<file path="config.mk">
export PLATFORM = ihp-sg13g2
export DESIGN_NAME = dbg_probe_scanner
export DESIGN_NICKNAME = d
export VERILOG_FILES = /design/src/rtl/dbg_probe_scanner.sv
export SDC_FILE = /design/constraint.sdc
export NUM_CORES = 1
export LEC_CHECK = 0
export ABC_AREA = 0
export BUFFER_PORTS_ARGS = -buffer_cell sg13g2_buf_2
export CAP_MARGIN = 20
export CORE_UTILIZATION = 30
export DETAILED_ROUTE_END_ITERATION = 6
export PLACE_DENSITY = 0.58
export SYNTH_ARGS = -nofsm -noshare
export SYNTH_HDL_FRONTEND = slang
export SYNTH_SLANG_ARGS = --single-unit
</file>
<file path="constraint.sdc">
create_clock -name clk -period 2.9 [get_ports clk]
set_input_delay 0.29 -clock clk [delete_from_list [all_inputs] [get_ports clk]]
set_output_delay 0.29 -clock clk [all_outputs]
set_load 0.01 [all_outputs]
</file>
<file path="src/rtl/dbg_probe_scanner.sv">
// dbg_probe_scanner
//   Board-side reader for the CPU debug interface. It keeps an index register
//   that drives the register-file and data-memory debug addresses, captures the
//   value selected by mode_sel every clock, optionally keeps pipeline event
//   statistics, and scans the captured 32-bit value as 8 hex digits onto a
//   multiplexed, active-low 7-segment display.
//
// Configuration macro:
//   DBG_SCANNER_STATS_EN  defined   -> four 32-bit event counters, shown in modes 4-7
//                         undefined -> no counters, modes 4-7 show 32'd0
//
// Parameters:
//   DmAddrBit  width of datamem_addr_dbg (word address, >= 5)
//   ScanDiv    clk cycles each digit stays lit (>= 2)
//
// Ports:
//   clk, rst_n              clock, async active-low reset
//   mode_sel[2:0]           0 display,1 pc,2 regfile,3 datamem,4 cycles,5 jumps,6 branches,7 bubbles
//   idx_up, idx_down        1-cycle pre-debounced pulses stepping the index
//   cpu_en                  CPU enable (qualifies all statistics)
//   halted, jumped, branched, bubble   CPU status flags
//   pc_dbg, regfile_data_dbg, datamem_data_dbg, display   CPU debug data
//   regfile_req_dbg[4:0]    register index to CPU
//   datamem_addr_dbg        data memory word address to CPU
//   shown_value[31:0]       value currently displayed
//   seg_an[7:0]             digit anodes, active-low, bit0 = rightmost digit
//   seg_cat[7:0]            cathodes {dp,g..a}, active-low, dp always off

`ifndef DM_ADDR_BIT
`define DM_ADDR_BIT 10
`endif

module dbg_probe_scanner #(
  parameter int DmAddrBit = `DM_ADDR_BIT,
  parameter int ScanDiv   = 50000
) (
  input  logic                 clk,
  input  logic                 rst_n,
  input  logic [2:0]           mode_sel,
  input  logic                 idx_up,
  input  logic                 idx_down,
  input  logic                 cpu_en,
  input  logic                 halted,
  input  logic                 jumped,
  input  logic                 branched,
  input  logic                 bubble,
  input  logic [31:0]          pc_dbg,
  input  logic [31:0]          regfile_data_dbg,
  input  logic [31:0]          datamem_data_dbg,
  input  logic [31:0]          display,
  output logic [4:0]           regfile_req_dbg,
  output logic [DmAddrBit-1:0] datamem_addr_dbg,
  output logic [31:0]          shown_value,
  output logic [7:0]           seg_an,
  output logic [7:0]           seg_cat
);

  typedef enum logic [2:0] {
    MODE_DISPLAY  = 3'd0,
    MODE_PC       = 3'd1,
    MODE_REGFILE  = 3'd2,
    MODE_DATAMEM  = 3'd3,
    MODE_CYCLES   = 3'd4,
    MODE_JUMPS    = 3'd5,
    MODE_BRANCHES = 3'd6,
    MODE_BUBBLES  = 3'd7
  } mode_e;

  localparam int DivW = (ScanDiv > 1) ? $clog2(ScanDiv) : 1;

  mode_e                mode;
  mode_e                prev_mode;
  logic [DmAddrBit-1:0] index;
  logic [DmAddrBit-1:0] index_next;
  logic [4:0]           reg_step;
  logic [31:0]          stat_value;
  logic [31:0]          capture;
  logic [DivW-1:0]      div;
  logic [2:0]           digit;

  assign mode = mode_e'(mode_sel);

  // ---------------- index stepping ----------------
  always_comb begin
    // NOTE: every variable gets a default first so no path leaves it unassigned (no latch).
    index_next = index;
    reg_step   = idx_up ? index[4:0] + 5'd1 : index[4:0] - 5'd1;
    if (mode != prev_mode) begin
      // A mode switch restarts browsing; a pulse in the same cycle is dropped.
      index_next = '0;
    end else if (idx_up ^ idx_down) begin
      case (mode)
        MODE_REGFILE: index_next = DmAddrBit'(reg_step);  // 5-bit wrap, upper bits cleared
        MODE_DATAMEM: index_next = idx_up ? index + DmAddrBit'(1) : index - DmAddrBit'(1);
        default:      index_next = index;
      endcase
    end
  end

  always_ff @(posedge clk or negedge rst_n) begin
    if (!rst_n) begin
      index     <= '0;
      prev_mode <= MODE_DISPLAY;
    end else begin
      // NOTE: sequential state uses non-blocking assignments so all registers update together.
      index     <= index_next;
      prev_mode <= mode;
    end
  end

  // The index register is itself the registered request seen by the CPU.
  assign regfile_req_dbg  = index[4:0];
  assign datamem_addr_dbg = index;

  // ---------------- statistics ----------------
`ifdef DBG_SCANNER_STATS_EN
  logic [31:0] cnt_cycles, cnt_jumps, cnt_branches, cnt_bubbles;

  always_ff @(posedge clk or negedge rst_n) begin
    if (!rst_n) begin
      cnt_cycles   <= '0;
      cnt_jumps    <= '0;
      cnt_branches <= '0;
      cnt_bubbles  <= '0;
    end else if (cpu_en) begin
      // halted freezes only the cycle and bubble counts.
      if (!halted)           cnt_cycles   <= cnt_cycles + 32'd1;
      if (jumped)            cnt_jumps    <= cnt_jumps + 32'd1;
      if (branched)          cnt_branches <= cnt_branches + 32'd1;
      if (bubble && !halted) cnt_bubbles  <= cnt_bubbles + 32'd1;
    end
  end

  always_comb begin
    stat_value = '0;
    case (mode)
      MODE_CYCLES:   stat_value = cnt_cycles;
      MODE_JUMPS:    stat_value = cnt_jumps;
      MODE_BRANCHES: stat_value = cnt_branches;
      MODE_BUBBLES:  stat_value = cnt_bubbles;
      default:       stat_value = '0;
    endcase
  end
`else
  logic unused_stat_inputs;
  assign unused_stat_inputs = &{cpu_en, halted, jumped, branched, bubble};
  assign stat_value         = '0;
`endif

  // ---------------- capture ----------------
  always_comb begin
    capture = stat_value;
    case (mode)
      MODE_DISPLAY: capture = display;
      MODE_PC:      capture = pc_dbg;
      MODE_REGFILE: capture = regfile_data_dbg;
      MODE_DATAMEM: capture = datamem_data_dbg;
      default:      capture = stat_value;
    endcase
  end

  always_ff @(posedge clk or negedge rst_n) begin
    if (!rst_n) shown_value <= '0;
    else        shown_value <= capture;
  end

  // ---------------- display scan ----------------
  function automatic logic [7:0] hex7seg(input logic [3:0] nib);
    case (nib)
      4'h0: hex7seg = 8'hC0;  4'h1: hex7seg = 8'hF9;
      4'h2: hex7seg = 8'hA4;  4'h3: hex7seg = 8'hB0;
      4'h4: hex7seg = 8'h99;  4'h5: hex7seg = 8'h92;
      4'h6: hex7seg = 8'h82;  4'h7: hex7seg = 8'hF8;
      4'h8: hex7seg = 8'h80;  4'h9: hex7seg = 8'h90;
      4'hA: hex7seg = 8'h88;  4'hB: hex7seg = 8'h83;
      4'hC: hex7seg = 8'hC6;  4'hD: hex7seg = 8'hA1;
      4'hE: hex7seg = 8'h86;  default: hex7seg = 8'h8E;
    endcase
  endfunction

  always_ff @(posedge clk or negedge rst_n) begin
    if (!rst_n) begin
      div     <= '0;
      digit   <= '0;
      seg_an  <= 8'hFE;
      seg_cat <= 8'hC0;
    end else begin
      if (div == DivW'(ScanDiv - 1)) begin
        div   <= '0;
        digit <= digit + 3'd1;   // 7 -> 0 by natural overflow
      end else begin
        div <= div + DivW'(1);
      end
      // Drive pins from the current digit and captured value; one clock behind the counters.
      seg_an  <= ~(8'b1 << digit);
      seg_cat <= hex7seg(shown_value[{digit, 2'b00} +: 4]);
    end
  end

endmodule
</file>
==> metrics.sh <==
RUN_STATUS='finished with violations'
FAILING_CHECKS='fanout limit'
SYNTH.FF_LATCH_COUNT=79
SYNTH_AREA_PER_CELL_UM2=18.1
COMPOUND_CELL_AREA_SHARE_OF_THE_YOSYS_NETLIST_PCT=13.8
WORSTSETUPPATHTYPE='flip-flop to flip-flop'
SYNTH_XOR_AREA_SHARE_PCT=5.63
YOSYS.CELL_TYPES.COUNT=33
CELLPOWERDENSITY_nW_PER_UM2=304
REMAINING_DRC_ERRORS=0
TIMING.CLOCK.SKEW_PS=7.75
PINS_OVER_THEIR_FANOUT_LIMIT=1
HOLD_CLASS='primary input to flip-flop'
FLOORPLAN.DIE.WIDTH_UM=190
CTS-RESIZED-GATES=0
NNETSFINAL=759
WORST-SLEW-PIN-TRANSITION_PS=716
PLACEABLE_AREA_UM2=23400
AREA.GROWTH.SYNTH_TO_FINAL_PCT=35.0
CTS.HTREE.LEVELS=4
CELL_CHAIN_CRITICAL_PATH='buf_1 -> mux4_1 -> mux2_1 -> buf_1 -> nand2b_1 -> a21o_1 -> a22oi_1'
CRITICAL_PATH.N_BUFFERS_INVERTERS=2
CLK-INSERTION-DELAY-LATE_PS=290
CAP_VIOL_MAX_COUNT=0
GRT_UTIL_ALL_LAYERS_PCT=7.12
FP-ROW-COUNT=40
SYNTH-SEQ-AREA-SHARE_PCT=53.7
FIRST_ITER_VIOLATIONS=133
NUMBER_OF_ITERATIONS_IN_THE_FIRST_DETAILED_ROUTING_PASS=7
DETAILEDPLACEMENTHPWL_MM=15.9
DRT-VIAS-PER-INSTANCE=5.89
YS.WARNINGS.COUNT=1
TRITONCTS='done'
GLOBAL_ROUTE_WIRE_LENGTH_BEFORE_REPAIR_MM=28.4
SETUP.WORST_PATH.START_CLASS='flip-flop'
WL_PER_CELL_UM=30.8
WORST-PATH-MAX-FANOUT=8
SETUP_VIOL=0
CP_TOP_FAMILY='buffers and inverters'
CRIT_ARRIVAL_PS=1830
INTERNAL_REG_TO_REG_SETUP_SLACK_PS=1230
WORST-ENDPOINT-REQUIRED_PS=3060
POST_CTS_HOLD_BUFFER_COUNT=0
SETUP.WORST_PATH.END_CLASS='flip-flop'
POSTCTSSETUPBUFFERS=0
FMAXACHIEVABLE_MHz=599
WL_MM=19.0
MAPPEDNETLISTNETS=539
ROUTE.VIAS.TOTAL=3642
GRT-OVFL-TOTAL=0
ANTENNA_VIOLATING_NETS_POST_ROUTE=0
TIMING.CRITICAL_PATH.MODE_CELL='sg13g2_buf_1'
REPORT.FINAL.SLEW_VIOL_COUNT=0
CRITICAL-PATH-MAX-STAGE-DELAY_PS=350
NUMBER_OF_PORT_BUFFERS=196
DIE_AREA_UM2=36100
MUXSHAREOFSYNTHAREA_PCT=5.26
FINAL.HOLD.WORST_SLACK_PS=127
FINALWEIGHTEDCONGESTION=0.600
ANTENNA_CELLS_INSERTED=0
CTS_NUM_SINKS=79
FINAL_HOLD_VIOL_COUNT=0
CLOCK-ROOT-BUFFER='sg13g2_buf_8'
SLEW_HEADROOM_PCT=71.4
POST_SYNTH_INST_COUNT=399
LAYOUT-DRIVE-GT1-SHARE_PCT=35.1
CTS-BUFFERS-INSERTED=17
SETUP-TNS-FINAL_PS=0
NUMBER_OF_GLOBAL_ROUTE_VIAS_BEFORE_REPAIR=3917
TAPS=0
SYNTHESIS.AREA_UM2=7220
FINALCRITPERIODSHARE_PCT=57.6
DIE-HEIGHT_UM=190
SYNTH_SIMPLE_GATE_AREA_SHARE_PCT=16.5
GRT_SETUP_UNREPAIRED='no'
GRT_MAX_DEGREE=17
CTS.CLK_SLEW.WORST_PATHS_PS=30
START_UTIL_PCT=30.9
CPMAXSTAGEDELAYCELL='sg13g2_buf_1'
POST-ROUTE-MIN-PERIOD_PS=1670
VDD_IR_DROP_MAX_mV=3.58
FLOORPLAN.IO_PINS=203
CTSLONGESTPATHBUFFERS=2
SYNTH_COMB_AREA_LEADER='simple AND/OR/NAND/NOR gates'
INITIAL_ANTENNA_VIOLATION_COUNT=0
STATIC_LEAKAGE_nW=915
-- cells in the mapped netlist, drive strengths merged --
cell type  count  area [um2]
nor2b          8        72.6
or2            4        36.3
nor2          24         178
nand3          7        63.5
mux2           4        74.4
a21oi          4        36.3
a21o           9         114
buf           32         274
nand2         49         356
xor2          12         174
xnor2         16         232
mux4           8         305
nor4           4        65.3
a221oi         1        14.5
nand4          4        43.5
dfrbpq        79        3870
tiehi          1        7.26
and3           2        25.4
and4           2        29.0
and2           8        72.6
nand2b         8        72.6
inv           17        92.5
nor3          15         136
o21ai         10        90.7
a22oi         68         738
or4            1        14.5
nand3b         2        25.4
-- area by class of cell --
| type | count | area, um2 |
|---|---|---|
| inverter | 17 | 92.5 |
| multi-input combinational | 270 | 2970 |
| tie | 1 | 7.26 |
| fill | 1437 | 13600 |
| clock inverter | 1 | 5.44 |
| clock buffer | 17 | 749 |
| timing repair buffer | 233 | 2050 |
| sequential | 79 | 3870 |
-- logic make-up after synthesis --
kind of cell    Yosys count
simple gates            138
compound gates           92
flops                    79
buf+inv                  49
xor+xnor                 28
mux                      12
other cells               1
-- per-stage QoR --
stage	power (mW)	setup slack, ps	cell area [um2]	instances	utilization [%]
after global placement	1.80	1210	8990	600	38.5
after detailed placement	1.80	1160	8990	600	38.5
after CTS	2.98	1210	9740	618	41.7
final	2.96	1230	9740	618	41.7
after floorplan	1.65	1700	7220	399	-
after global routing	3.05	1100	9740	618	41.7
-- state kept, by name, indices dropped and copies added, names as in the netlist --
signal	flops
shown_value	32
div	16
datamem_addr_dbg	10
seg_an	8
seg_cat	7
digit	3
prev_mode	3
-- worst paths after layout --
kind                            cells after the start                        end                  from
worst max-delay path                                7       seg_cat[3]$_DFF_PN0_  digit[0]$_DFFE_PN0P_
worst min-delay path                                1     prev_mode[2]$_DFF_PN0_           mode_sel[2]
worst max register to register                      7       seg_cat[3]$_DFF_PN0_  digit[0]$_DFFE_PN0P_
worst min register to register                      1           div[1]$_DFF_PN0_      div[1]$_DFF_PN0_
max in group asynchronous                           3  shown_value[29]$_DFF_PN0_                 rst_n
min in group asynchronous                           1           div[8]$_DFF_PN0_                 rst_n
-- where the power goes --
part	total (mW)	internal, mW	switching, mW
clock network	1.17	0.825	0.343
registers	1.55	1.53	0.0179
logic	0.241	0.121	0.120
total	2.96	2.48	0.480
-- routing by layer --
metal   wire length [um]  vias up  part of all wire, %  global-route usage (%)
Metal1                 -     1922                    -                       -
Metal2             10100     1648                   53                    17.1
Metal3              8590       72                   45                    11.9
Metal4               313        0                  1.6                       0
Metal5                 0        -                    0                       0
-- worst reg2reg max path, delay by kind of cell, from the launching register on --
family                 cells  stage delay (ps)
DFF                        1              220
and+or+nand+nor            1              110
AOI/OAI and AO/OA          2              210
buffers and inverters      2              510
muxes                      2              490
-- layout by cell type, fill, tap and decap left out --
cell type and count:
sg13g2_and3_1 2, sg13g2_tiehi 1, sg13g2_a21o_1 9, sg13g2_dfrbpq_1 79
sg13g2_xnor2_1 16, sg13g2_inv_1 18, sg13g2_nor3_1 15, sg13g2_xor2_1 12
sg13g2_nand3_1 7, sg13g2_a22oi_1 68, sg13g2_nor2_1 23, sg13g2_nor4_2 2
sg13g2_o21ai_1 10, sg13g2_buf_2 196, sg13g2_buf_1 37, sg13g2_mux4_1 8
sg13g2_nand3b_1 2, sg13g2_nand4_1 4, sg13g2_a21oi_1 4, sg13g2_nor2_2 1
sg13g2_a221oi_1 1, sg13g2_nand2b_1 8, sg13g2_buf_8 1, sg13g2_or4_1 1
sg13g2_nand2_1 49, sg13g2_buf_16 16, sg13g2_mux2_1 3, sg13g2_and4_1 2
sg13g2_and2_1 8, sg13g2_nor4_1 2, sg13g2_nor2b_1 8, sg13g2_mux2_2 1
sg13g2_or2_1 4
(Power assumes the default switching activity.)
